File: src/rtl/zion_basic_circuit_lib_skid_reg_pkg.sv
// Shared types for the Zion basic circuit library.
// Holds the skid register state encoding.
package ZionBasicCircuitLib_Pkg;

    typedef enum logic [1:0] {
        EMPTY,
        BUSY,
        FULL
    } SkidState_t;

endpackage

File: src/rtl/zion_basic_circuit_lib_skid_reg_dff.sv
// Enabled DFF with synchronous, active-high reset.
// Used for the main and skid data registers of the skid slice.
module zion_basic_circuit_lib_skid_reg_dff #(
    parameter int WIDTH = 8,
    parameter logic [WIDTH-1:0] INI = '0
) (
    input  logic             clk,
    input  logic             rst,
    input  logic             en,
    input  logic [WIDTH-1:0] d,
    output logic [WIDTH-1:0] q
);

    always_ff @(posedge clk) begin
        if (rst) begin
            q <= INI;
        end else if (en) begin
            q <= d;
        end
    end

endmodule

File: src/rtl/zion_basic_circuit_lib_skid_reg.sv
// Full-throughput valid/ready register slice with a two-entry skid buffer.
// oVld, oRdy and oDat all come straight from flops.
`ifndef ZionBasicCircuitLib_SkidReg
`define ZionBasicCircuitLib_SkidReg(UnitName_, clk_, rst_, iVld_, oRdy_, iDat_, oVld_, iRdy_, oDat_, INI_DATA_='0) \
    zion_basic_circuit_lib_skid_reg #( \
        .WIDTH($bits(iDat_)), \
        .INI_DATA(INI_DATA_) \
    ) UnitName_ ( \
        .clk(clk_), \
        .rst(rst_), \
        .iVld(iVld_), \
        .oRdy(oRdy_), \
        .iDat(iDat_), \
        .oVld(oVld_), \
        .iRdy(iRdy_), \
        .oDat(oDat_) \
    );
`endif

module zion_basic_circuit_lib_skid_reg
    import ZionBasicCircuitLib_Pkg::*;
#(
    parameter int WIDTH = 8,
    parameter logic [WIDTH-1:0] INI_DATA = '0
) (
    input  logic             clk,
    input  logic             rst,
    input  logic             iVld,
    output logic             oRdy,
    input  logic [WIDTH-1:0] iDat,
    output logic             oVld,
    input  logic             iRdy,
    output logic [WIDTH-1:0] oDat
);

    if (WIDTH < 1) begin : g_width_chk
`ifdef CHECK_ERR_EXIT
        $fatal(1, "zion_basic_circuit_lib_skid_reg: WIDTH must be >= 1");
`else
        $error("zion_basic_circuit_lib_skid_reg: WIDTH must be >= 1");
`endif
    end

    SkidState_t       state;
    logic             acc;
    logic             dlv;
    logic             m_en;
    logic             s_en;
    logic [WIDTH-1:0] m_nxt;
    logic [WIDTH-1:0] sDat;

    assign acc = iVld & oRdy;
    assign dlv = oVld & iRdy;

    // Main register refills from the skid entry when draining FULL.
    always_comb begin
        m_en  = 1'b0;
        s_en  = 1'b0;
        m_nxt = iDat;
        unique case (state)
            EMPTY: begin
                m_en = acc;
            end
            BUSY: begin
                m_en = acc & dlv;
                s_en = acc & ~dlv;
            end
            FULL: begin
                m_en  = dlv;
                m_nxt = sDat;
            end
            default: begin
                m_en = 1'b0;
            end
        endcase
    end

    always_ff @(posedge clk) begin
        if (rst) begin
            state <= EMPTY;
            oVld  <= 1'b0;
            oRdy  <= 1'b1;
        end else begin
            unique case (state)
                EMPTY: begin
                    if (acc) begin
                        state <= BUSY;
                        oVld  <= 1'b1;
                        oRdy  <= 1'b1;
                    end
                end
                BUSY: begin
                    if (acc & ~dlv) begin
                        state <= FULL;
                        oRdy  <= 1'b0;
                    end else if (~acc & dlv) begin
                        state <= EMPTY;
                        oVld  <= 1'b0;
                    end
                end
                FULL: begin
                    if (dlv) begin
                        state <= BUSY;
                        oRdy  <= 1'b1;
                    end
                end
                default: begin
                    state <= EMPTY;
                    oVld  <= 1'b0;
                    oRdy  <= 1'b1;
                end
            endcase
        end
    end

    zion_basic_circuit_lib_skid_reg_dff #(
        .WIDTH(WIDTH),
        .INI  (INI_DATA)
    ) u_main (
        .clk(clk),
        .rst(rst),
        .en (m_en),
        .d  (m_nxt),
        .q  (oDat)
    );

    zion_basic_circuit_lib_skid_reg_dff #(
        .WIDTH(WIDTH),
        .INI  (INI_DATA)
    ) u_skid (
        .clk(clk),
        .rst(rst),
        .en (s_en),
        .d  (iDat),
        .q  (sDat)
    );

endmodule

File: config.mk
export PLATFORM = asap7
export DESIGN_NAME = zion_basic_circuit_lib_skid_reg
export DESIGN_NICKNAME = d
export VERILOG_FILES = /design/src/rtl/zion_basic_circuit_lib_skid_reg_pkg.sv /design/src/rtl/zion_basic_circuit_lib_skid_reg_dff.sv /design/src/rtl/zion_basic_circuit_lib_skid_reg.sv
export SDC_FILE = /design/constraint.sdc
export NUM_CORES = 1
export LEC_CHECK = 0
export ABC_AREA = 1
export BUFFER_PORTS_ARGS = -buffer_cell BUFx4_ASAP7_75t_R
export CAP_MARGIN = 5
export CORE_ASPECT_RATIO = 0.8
export CORE_MARGIN = 1
export CORE_UTILIZATION = 58
export CORNER = WC
export CTS_BUF_LIST = BUFx8_ASAP7_75t_R
export CTS_CLUSTER_DIAMETER = 30
export DETAILED_ROUTE_END_ITERATION = 10
export PLACE_DENSITY = 0.92
export SYNTH_ARGS = -nofsm -noshare
export SYNTH_HDL_FRONTEND = slang
export SYNTH_SLANG_ARGS = --single-unit
File: constraint.sdc
# times in ps, capacitances in fF
create_clock -name clk -period 460 [get_ports clk]
set_input_delay 0 -clock clk [delete_from_list [all_inputs] [get_ports clk]]
set_output_delay 0 -clock clk [all_outputs]
set_load 1 [all_outputs]
Yosys cells after proc, flatten, opt, wreduce, memory -nomap -nowiden

Index checks and enable logic that the tools add are counted.

Flip-flop bits (word level): 20
Output and inout port bits: 10
Logic and storage cells: 40

Equal/unequal tests: 8
Reduce and logical (&&, ||, !) cells: 4
Bitwise logic cells: 8
Mux-type cells: 15

Operator list:

| operator             | count |
|---|---|
| $ne A2 B2 Y1 const B | 5 |
| $pmux W1 S3          | 3 |
| $mux W2              | 4 |
| $mux W8              | 1 |
| $mux W1              | 6 |
| $pmux W2 S3          | 1 |
| $reduce_and A3 Y1    | 2 |
| $and A1 B1 Y1        | 5 |
| $reduce_and A4 Y1    | 1 |
| $ne A3 B3 Y1 const B | 1 |
| $not A1 Y1           | 3 |
| $eq A2 B1 Y1 const B | 1 |
| $eq A2 B2 Y1 const B | 1 |
| $logic_not A2 Y1     | 1 |

Depth between registers and ports, before layout

Gate-level depths: netlist of run 1.

Depth after elaboration: 6
Mapped depth: 7
Gate-level depth less buffers: 6

By module

A second synthesis of run 1 with hierarchy kept.

Cell total of the unflattened synthesis: 144
Area, all modules: 20.718 µm²

By module, submodules not included:

| module                              | times used | cells an instance | area each (µm²) | seq. area each (µm²) |
|---|---|---|---|---|
| zion_basic_circuit_lib_skid_reg_dff | 2          | 43                | 6.998           | 2.333 |
| zion_basic_circuit_lib_skid_reg     | 1          | 58                | 6.721           | 1.166 |

Worst setup path before layout of run 1

No wires, ideal clock.

Path kind: register to register
From: register state[0]
To: register u_main.q[0]
Path buffers: 2
Setup slack: 125.1 ps
Data required time: 430.0 ps
Stages on the path, launching flop included: 8
Setup time: 30.0 ps
Period minus slack after synthesis: 334.9 ps
Data arrival time: 304.8 ps
Cell sequence: DFFHQNx1 -> INVx4 -> BUFx12f -> NOR2x2 -> OAI21x1 -> BUFx6f -> OAI21x1 -> NOR2x2

Word-level cells in the longest chain between the ends: 2

RTL lines:

| item                                          | RTL line                                  | text |
|---|---|---|
| start: declaration                            | zion_basic_circuit_lib_skid_reg.sv:44     | `SkidState_t state;` |
| start signal: assignment                      | zion_basic_circuit_lib_skid_reg.sv:80     | `state <= EMPTY;` |
| start signal: assignment                      | zion_basic_circuit_lib_skid_reg.sv:87     | `state <= BUSY;` |
| start signal: assignment                      | zion_basic_circuit_lib_skid_reg.sv:94     | `state <= FULL;` |
| $eq A2 B2 Y1, or another cell as far along    | zion_basic_circuit_lib_skid_reg.sv:60     | `unique case (state)` |
| $pmux W1 S3 / $mux W8 (equally long branches) | zion_basic_circuit_lib_skid_reg.sv:60     |  |
| end signal: assignment                        | zion_basic_circuit_lib_skid_reg_dff.sv:16 | `q <= INI;` |
| end signal: assignment                        | zion_basic_circuit_lib_skid_reg_dff.sv:18 | `q <= d;` |
| end: declaration                              | zion_basic_circuit_lib_skid_reg_dff.sv:11 | `output logic [WIDTH-1:0] q` |

Parallel ways exist; a longest one is shown, timed or not.
A chain may end at the register's enable or synchronous reset.

Worst setup path after layout of run 1

From: register state[0]
To: register u_skid.q[6]

Word-level cells in the longest chain between the ends: 2

RTL lines:

| item                   | RTL line |
|---|---|
| $eq A2 B1 Y1           | zion_basic_circuit_lib_skid_reg.sv:60 |
| $mux W1                | zion_basic_circuit_lib_skid_reg.sv:60 |
| end signal: assignment | zion_basic_circuit_lib_skid_reg_dff.sv:16 |
| end signal: assignment | zion_basic_circuit_lib_skid_reg_dff.sv:18 |
| end: declaration       | zion_basic_circuit_lib_skid_reg_dff.sv:11 |

No other way between the ends.

==> results.sh, run 1 <==
export IMPL_status="finished, final reports clean"
export IMPL_whs_ps=9.04
export IMPL_crit_slowest_cell="DFFHQNx1"
export IMPL_syn2layout_area_growth_pct=19.0
export IMPL_drive_gt1_frac=0.437
export IMPL_layout_common_cells="38 x OAI21x1, 21 x BUFx4, 20 x DFFHQNx1"
export IMPL_dp_hpwl_microns=222
export IMPL_syn_inst=138
export IMPL_fin_area_sq_um=22.1
export IMPL_clockBufferDepth=2
export IMPL_max_slew_margin=0.467
export IMPL_grt_max_degree=18
export IMPL_place_port_buffers=21
export IMPL_initial_utilization=0.609
export IMPL_intPower_uw=97.2
export IMPL_vias=1159
export IMPL_fin_setup_tns_ps=0
export IMPL_post_drt_wl_per_cell_microns=1.42
export IMPL_overflow=0
export IMPL_fmax_mhz=2600
export IMPL_clkTransAtPathRegs_ps=21
export IMPL_drtIter0Drc=10
export IMPL_synth_area_sq_um=18.5
export IMPL_ant_nets=0
export IMPL_rows=18
export IMPL_tightest_slew_ps=171
export IMPL_finalWirelength_microns=289
export IMPL_power_uw=146
export IMPL_cts_setup_buffers=0
export IMPL_final_cells=203
export IMPL_synth_distinct_cells=20
export IMPL_nFillCells=147
export IMPL_fp_dieW_microns=8.32
export IMPL_dp_cells=190
export IMPL_place_ws_ps=72.1
export IMPL_cts_resized_gates=0
export IMPL_nets=181
export IMPL_p_seq_frac=0.386
export IMPL_syn_avg_cell_area_sq_um=0.134
export IMPL_power_switching_uw=48.6
export IMPL_cts_tree="done"
export IMPL_p_leak_nw=255
export IMPL_final_max_slew_viol_count=0
export IMPL_htreeDepth=1
export IMPL_ys_ff_latch=20
export IMPL_dieHeight_microns=7.06
export IMPL_viasPerCell=5.71
export IMPL_final_common_cell="OAI21x1"
export IMPL_cts_inserted_buffers=3
export IMPL_cpPeakStageDelay_ps=109
export IMPL_hold_viol=0
export IMPL_crit_buf_inv=2
export IMPL_vdd_ir_drop_max_uv=2510
export IMPL_power_density_nw_per_um2=6620
export IMPL_period_needed_ps=385
export IMPL_wl_m3_microns=145
export IMPL_yosys_warnings=1
export IMPL_cp_start_kind="flop"
export IMPL_power_frac_clock=0.201
export IMPL_crit_path_cell_trace="INVx4 -> NAND2x1 -> INVx1 -> NAND2x2 -> OAI21x1 -> NOR2x2"
export IMPL_layout_setup_ws_ps=75.1
export IMPL_ys_seq_area_frac=0.315
export IMPL_setup_viol=0
export IMPL_core_area_sq_um=30.4
export IMPL_grt_pass1_vias=1211
export IMPL_cp_max_fo=17
export IMPL_cp_arrival_ps=428
export IMPL_rsz0062_at_grt="false"
export IMPL_syn_nets=150
export IMPL_drc=0
export IMPL_grt_pass1_wl_microns=526
export IMPL_cts_root_buf="BUFx8"
export IMPL_dpl_instance_area_sq_um=20.8
export IMPL_clk_latency_ps=62
export IMPL_routed_top_layer="M5"
export IMPL_cts_sinks=20
export IMPL_io_pins=22
export IMPL_endpoint_kind="flop"
export IMPL_worstSetupPathType="flop to flop"
export IMPL_cpLargestDelayFamily="simple AND/OR/NAND/NOR gates"
export IMPL_cts_hold_buf=10
export IMPL_crit_required_ps=503
export IMPL_wl_m2_microns=105
export IMPL_grt_total_usage=0.0703
export IMPL_routabilityCongestion=0.482
export IMPL_hold_class="input port to flop"
export IMPL_dieArea_sq_um=58.7
export IMPL_pwr_share_comb=0.414
export IMPL_swShare=0.333
export IMPL_dr_wl_m4_microns=27
export IMPL_period_share=0.837
export IMPL_post_route_util=0.725
export IMPL_maxCapViolCount=0
export IMPL_first_pass_iters=2
export IMPL_skew_ps=2.00
export IMPL_diodes=0
[per-layer routing]
layer / vias to the layer above / GRT usage
M1: 495 / -
M2: 604 / 0.148
M3: 47 / 0.148
M4: 13 / 0.0293
M5: 0 / 0.0166
M6: 0 / 0
M7: - / 0
[cells by family after synthesis]
logic type / share of synthesized area
and+or+nand+nor: 0.297
AOI/OAI and AO/OA: 0.279
buffers and inverters: 0.110
DFF: 0.315
[sequential cells by signal, indices dropped and copies added (netlist names)]
name and flops:
oRdy 1, u_main.q 8, state 2, oVld 1
u_skid.q 8
[power groups by stage]
| stage | Clock (mW) | Combinational (mW) | Sequential [mW] |
|---|---|---|---|
| 2_1_floorplan | 0 | 0.0512 | 0.0567 |
| 3_3_place_gp | 0 | 0.0584 | 0.0575 |
| 3_5_place_dp | 0 | 0.0593 | 0.0577 |
| 4_1_cts | 0.0295 | 0.0609 | 0.0563 |
| 5_1_grt | 0.0310 | 0.0633 | 0.0568 |
| 6_report | 0.0293 | 0.0605 | 0.0563 |
[tightest hold or removal path, cell delays in order]
cell	delay, ps
BUFx2	23
BUFx4	40
NOR2x1	17
NAND2x1	12
[cell usage after synthesis (all sizes together)]
cell type  count  area [sq um]
NAND2         10         0.991
NAND3          2         0.321
OAI21         38          4.43
NOR3           1         0.160
AND2          17          1.66
BUF            7          1.08
AOI21          4         0.467
NOR2          19          2.36
AOI211         1         0.175
AO21           1        0.0875
INV           18         0.962
DFFHQN        20          5.83
[path summary, 6_finish.rpt]
kind,start,endpoint,slack [ps],cells past startpoint
worst max-delay path,state[0],u_skid.q[6],75,6
worst max register to register,state[0],u_skid.q[6],75,6
worst min register to register,u_main.q[3],u_main.q[3],104,2
worst min-delay path,rst,oRdy,9,4
[final cells by class]
cell class                 instances  area (sq um)  share of cell area
multi-input combinational         93          10.7               0.483
sequential                        20          5.83               0.264
timing repair buffer              33          3.03               0.137
tap                               36          1.05              0.0476
inverter                          18         0.962              0.0436
clock buffer                       3         0.525              0.0238
Power figures use the tool's default switching activity.
==> run 2, diff against run 1 <==
Settings changed: ABC_AREA 1 to 0, CORE_UTILIZATION 58 to 52, PLACE_DENSITY 0.92 to 0.89.
Clock period 460 ps to 330 ps, I/O delays scaled along.
==> run 2 against run 1 <==
  * Critical path type unchanged
  * Sequential power rose by 24%
  * Setup slack got worse by 64 ps
  * Highest routed layer unchanged
  * Clock skew rose by 1.1 ps
  * Combinational power fell by 30%
  * Critical path depth fell by 2
  * Routed wire length rose by 1.4%
  * Clock-buffer cell count did not move
  * Largest power group is now registers
  * Critical endpoint is now u_skid.q[4]
==> results.sh, run 2 <==
export IMPL_synth_flop_cell="DFFHQNx1"
export IMPL_dpl_instance_area_sq_um=18.2
export IMPL_power_uw=156
export IMPL_cp_arrival_ps=363
export IMPL_diodes=0
export IMPL_p_leak_nw=251
export IMPL_hold_class="input port to flop"
export IMPL_grt_max_degree=19
export IMPL_swShare=0.270
export IMPL_viasPerCell=6.54
export IMPL_power_density_nw_per_um2=8260
export IMPL_routabilityCongestion=0.462
export IMPL_min_path_cells=4
export IMPL_endpoint_kind="flop"
export IMPL_wl_m2_microns=110
export IMPL_crit_path_cell_trace="INVx4 -> AO21x2 -> NOR2x1 -> OA211x2"
export IMPL_rows=18
export IMPL_skew_ps=3.06
export IMPL_syn_inst=138
export IMPL_worst_path_stages=4
export IMPL_whs_ps=11.2
export IMPL_crit_buf_inv=1
export IMPL_cp_start_kind="flop"
export IMPL_dp_cells=182
export IMPL_fin_area_sq_um=18.9
export IMPL_final_common_cell="OA211x2"
export IMPL_intPower_uw=114
export IMPL_maxCapViolCount=0
export IMPL_wl_m3_microns=133
export IMPL_power_switching_uw=42.2
export IMPL_p_seq_frac=0.446
export IMPL_yosys_warnings=1
export IMPL_rsz0062_at_grt="false"
export IMPL_cts_inserted_buffers=3
export IMPL_yosys_area_top_type_share=0.351
export IMPL_dieHeight_microns=7.05
export IMPL_max_slew_margin=0.574
export IMPL_fin_setup_tns_ps=0
export IMPL_status="finished, final reports clean"
export IMPL_grt_pass1_wl_microns=511
export IMPL_vias=1229
export IMPL_io_pins=22
export IMPL_cpPeakStageDelay_ps=100
export IMPL_place_port_buffers=21
export IMPL_cts_sinks=20
export IMPL_grt_total_usage=0.0686
export IMPL_multiInputGateArea_sq_um=7.86
export IMPL_synth_distinct_cells=20
export IMPL_cp_max_fo=10
export IMPL_layout_common_cells="24 x OA211x2, 21 x INVx1, 21 x BUFx4"
export IMPL_post_drt_wl_per_cell_microns=1.56
export IMPL_fmax_mhz=3140
export IMPL_worstSetupPathType="flop to flop"
export IMPL_yosysMostFrequentCell="OA211x2"
export IMPL_dr_wl_m4_microns=37
export IMPL_final_max_slew_viol_count=0
export IMPL_cpLargestDelayFamily="compound AO/OA/AOI/OAI gates"
export IMPL_dp_hpwl_microns=215
export IMPL_synth_area_sq_um=16.6
export IMPL_yosysTopAreaCell="DFFHQNx1"
export IMPL_first_pass_iters=3
export IMPL_drive_gt1_frac=0.434
export IMPL_drc=0
export IMPL_cts_tree="done"
export IMPL_clkTransAtPathRegs_ps=24
export IMPL_ant_nets=0
export IMPL_crit_slowest_cell="DFFHQNx1"
export IMPL_ys_ff_latch=20
export IMPL_htreeDepth=1
export IMPL_syn_avg_cell_area_sq_um=0.120
export IMPL_grt_pass1_vias=1160
export IMPL_cts_root_buf="BUFx8"
export IMPL_reg_top3="u_main.q: 8 flops, u_skid.q: 8 flops, state: 2 flops"
export IMPL_syn2layout_area_growth_pct=14.0
export IMPL_r2r_cells=4
export IMPL_dieArea_sq_um=58.7
export IMPL_setup_viol=0
export IMPL_clk_latency_ps=64
export IMPL_drtIter0Drc=29
export IMPL_syn_nets=150
export IMPL_power_frac_clock=0.281
export IMPL_final_cells=188
export IMPL_period_needed_ps=318
export IMPL_ys_seq_area_frac=0.351
export IMPL_finalWirelength_microns=293
export IMPL_initial_utilization=0.546
export IMPL_vdd_ir_drop_max_uv=2680
export IMPL_core_area_sq_um=30.4
export IMPL_overflow=0
export IMPL_nFillCells=164
export IMPL_fp_dieW_microns=8.32
export IMPL_tightest_slew_ps=136
export IMPL_pwr_share_comb=0.272
export IMPL_nets=165
export IMPL_clockBufferDepth=2
export IMPL_synthTopCellsByCount="24 x OA211x2, 21 x INVx1, 20 x DFFHQNx1"
export IMPL_synth_area_leaders="DFFHQNx1 35%, OA211x2 17%, OR3x1 9.5%"
export IMPL_hold_viol=0
export IMPL_crit_required_ps=375
export IMPL_synthArstFlopShare=0
export IMPL_period_share=0.965
export IMPL_seqCellArea_sq_um=5.83
-- run 2: cell types whose count changed after synthesis, sizes merged, moves of 10 or more --
cell / delta
OAI21: -36
AO21: +13
OA211: +24
OR3: +18
BUF: +10
AND2: -15
-- run 2: path summary, 6_finish.rpt --
check	from	end	slack, ps
setup / recovery	oVld	u_skid.q[4]	12
hold reg to reg	u_skid.q[6]	u_skid.q[6]	115
hold / removal	iRdy	oVld	11
setup reg to reg	oVld	u_skid.q[4]	12
-- run 2: final cells by class --
cell class	instances	share of cell area
Tap cell	36	0.0555
Clock buffer	3	0.0277
Clock inverter	1	0.00385
Sequential cell	20	0.308
Timing Repair Buffer	27	0.136
Multi-Input combinational cell	79	0.415
Inverter	22	0.0532
-- run 2: stage by stage --
stage / util / worst slack, ps
2_1_floorplan: - / 7.59
3_3_place_gp: 0.597 / 15.8
3_5_place_dp: 0.597 / 7.55
4_1_cts: 0.621 / 10.9
5_1_grt: 0.622 / 1.10
6_report: 0.622 / 11.5
-- run 2: cells by family (layout without fill, tap and decap cells) --
kind of cell           after synthesis  count (layout)  synth area share
and+or+nand+nor                     34              34             0.181
DFF                                 20              20             0.351
buffers and inverters               39              53             0.176
AOI/OAI and AO/OA                   45              45             0.291
-- run 2: power by group through the flow --
| stage | Clock (mW) | Sequential [mW] | Combinational (mW) |
|---|---|---|---|
| floorplan | 0 | 0.0713 | 0.0364 |
| global placement | 0 | 0.0715 | 0.0412 |
| detailed placement | 0 | 0.0717 | 0.0420 |
| CTS | 0.0444 | 0.0698 | 0.0425 |
| global route | 0.0461 | 0.0701 | 0.0447 |
| finish | 0.0440 | 0.0698 | 0.0426 |
-- run 2: layer usage --
layer / track usage / share of wire / up-vias
M6: 0 / 0 / 0
M4: 0.0350 / 0.13 / 16
M3: 0.127 / 0.45 / 92
M7: 0 / 0 / -
M5: 0.0241 / 0.038 / 0
M2: 0.151 / 0.38 / 631
M1: - / - / 490
-- run 2: worst reg2reg max path, stage by stage (launching register included) --
cell	delay, ps
DFFHQNx1	100
INVx4	22
AO21x2	60
NOR2x1	59
OA211x2	59
-- run 2: timing repair --
action | CTS | global route
resized for setup | 0 | 1
hold endpoints to repair | 2 | 0
setup endpoints to repair | 0 | 8
setup buffers | 0 | 0
hold buffers | 2 | 0
==> run 3, diff against run 2 <==
Settings changed: CORE_UTILIZATION 52 to 25, PLACE_DENSITY 0.89 to 0.55.
==> run 3 against run 2 <==
  * Register-to-register slack got worse by 2 ps
  * Non-clock buffer count rose by 3
  * Via count is 0.24% lower
  * Fmax decreased by 0.48%
  * Clock power grew 16%
  * Clock skew shrank 0.31 ps
  * Hold slack worse by 1.0 ps
  * Critical path depth unchanged
  * Sequential cell count stayed put
  * Highest routed layer unchanged
==> results.sh, run 3 (synthesis results as in run 2) <==
export IMPL_status="finished, final reports clean"
export IMPL_maxCapViolCount=0
export IMPL_dp_cells=201
export IMPL_fp_dieW_microns=11.1
export IMPL_cts_root_buf="BUFx8"
export IMPL_crit_path_cell_trace="INVx1 -> OR3x1 -> OA211x2 -> AO21x1"
export IMPL_diodes=0
export IMPL_cts_sinks=20
export IMPL_cpPeakStageDelay_ps=85
export IMPL_crit_required_ps=390
export IMPL_crit_slowest_cell="DFFHQNx1"
export IMPL_rsz0062_at_grt="false"
export IMPL_vdd_ir_drop_max_uv=1730
export IMPL_cp_max_fo=10
export IMPL_cts_resized_gates=0
export IMPL_dp_hpwl_microns=235
export IMPL_place_port_buffers=21
export IMPL_worstSetupPathType="flop to flop"
export IMPL_ant_nets=0
export IMPL_clockBufferDepth=2
export IMPL_intPower_uw=123
export IMPL_cp_arrival_ps=380
export IMPL_period_needed_ps=320
export IMPL_grt_pass1_wl_microns=519
export IMPL_endpoint_kind="flop"
export IMPL_setup_viol=0
export IMPL_drive_gt1_frac=0.439
export IMPL_finalWirelength_microns=321
export IMPL_max_slew_margin=0.560
export IMPL_pwr_share_comb=0.274
export IMPL_cts_inserted_buffers=3
export IMPL_place_ws_ps=7.64
export IMPL_rows=26
export IMPL_dr_wl_m4_microns=27
export IMPL_grt_total_usage=0.0400
export IMPL_cp_start_kind="flop"
export IMPL_dpl_instance_area_sq_um=19.1
export IMPL_initial_utilization=0.261
export IMPL_dieArea_sq_um=103
export IMPL_io_pins=22
export IMPL_syn2layout_area_growth_pct=19.9
export IMPL_grt_max_degree=19
export IMPL_skew_ps=2.75
export IMPL_core_area_sq_um=63.7
export IMPL_wl_m2_microns=152
export IMPL_crit_buf_inv=1
export IMPL_final_cells=207
export IMPL_overflow=0
export IMPL_post_drt_wl_per_cell_microns=1.55
export IMPL_first_pass_iters=2
export IMPL_final_common_cell="OA211x2"
export IMPL_viasPerCell=5.92
export IMPL_clkTransAtPathRegs_ps=22
export IMPL_cpLargestDelayFamily="compound AO/OA/AOI/OAI gates"
export IMPL_whs_ps=10.2
export IMPL_swShare=0.258
export IMPL_fin_area_sq_um=19.9
export IMPL_power_density_nw_per_um2=8330
export IMPL_final_max_slew_viol_count=0
export IMPL_p_seq_frac=0.419
export IMPL_nets=168
export IMPL_fin_setup_tns_ps=0
export IMPL_wl_m3_microns=130
export IMPL_reg_top3="u_main.q: 8 flops, u_skid.q: 8 flops, state: 2 flops"
export IMPL_hold_class="input port to flop"
export IMPL_layout_common_cells="24 x OA211x2, 21 x INVx1, 21 x BUFx4"
export IMPL_clk_latency_ps=64
export IMPL_period_share=0.970
export IMPL_layout_setup_ws_ps=9.99
export IMPL_hold_viol=0
export IMPL_dieHeight_microns=9.29
export IMPL_htreeDepth=1
export IMPL_drc=0
export IMPL_routabilityCongestion=0.508
export IMPL_power_frac_clock=0.307
export IMPL_tightest_slew_ps=141
export IMPL_fmax_mhz=3120
export IMPL_p_leak_nw=262
export IMPL_vias=1226
export IMPL_grt_pass1_vias=1088
export IMPL_power_switching_uw=42.7
export IMPL_drtIter0Drc=50
export IMPL_cts_tree="done"
run 3: cell count changes in the layout (fill, tap and decap cells not counted):
cell	before	now
BUFx6f	0	3
BUFx8	3	4
INVx3	1	0
OR3x1	17	18
OR3x2	1	0
run 3: path summary, 6_finish.rpt:
check	from	to	slack (ps)	cells past startpoint
min reg2reg	u_skid.q[5]	u_skid.q[5]	115	2
max reg2reg	state[0]	u_main.q[4]	10	4
max	state[0]	u_main.q[4]	10	4
min	iRdy	oVld	10	4
run 3: cell type report:
class | instances | area, sq um
fillers | 291 | 43.8
multi-input cells | 79 | 7.84
flip-flops and latches | 20 | 5.83
repair buffers | 30 | 3.02
well taps | 52 | 1.52
inverters | 22 | 1.01
clock buffers | 4 | 0.700
run 3: worst min-delay path, delay by kind of cell:
kind,cells,cell delay [ps]
and+or+nand+nor,1,23
buffers and inverters,1,30
AOI/OAI and AO/OA,2,41
run 3: metal layers:
layer  global-route usage  up-vias  share of wire
M1                      -      496              -
M2                  0.104      645           0.47
M3                 0.0618       68           0.40
M4                 0.0191       17          0.084
M5                 0.0122        0          0.031
M6                      0        0              0
M7                      0        -              0
run 3: power groups by stage:
stage	logic, mW	registers (mW)	clock network (mW)
after detailed placement	0.0452	0.0715	0
after CTS	0.0456	0.0697	0.0511
final	0.0454	0.0696	0.0510
after global placement	0.0455	0.0714	0
after floorplan	0.0364	0.0713	0
after global routing	0.0479	0.0699	0.0535
run 3: per-stage QoR:
stage	utilization	power [mW]
5_1_grt	0.313	0.171
6_report	0.313	0.166
3_5_place_dp	0.299	0.117
2_1_floorplan	-	0.108
3_3_place_gp	0.299	0.117
4_1_cts	0.313	0.166
run 3: what timing repair did:
| action | in CTS | in global routing |
|---|---|---|
| hold buffers | 2 | 0 |
| endpoints found under the setup margin | 0 | 3 |
| setup buffers | 0 | 0 |
| endpoints found under the hold margin | 2 | 0 |
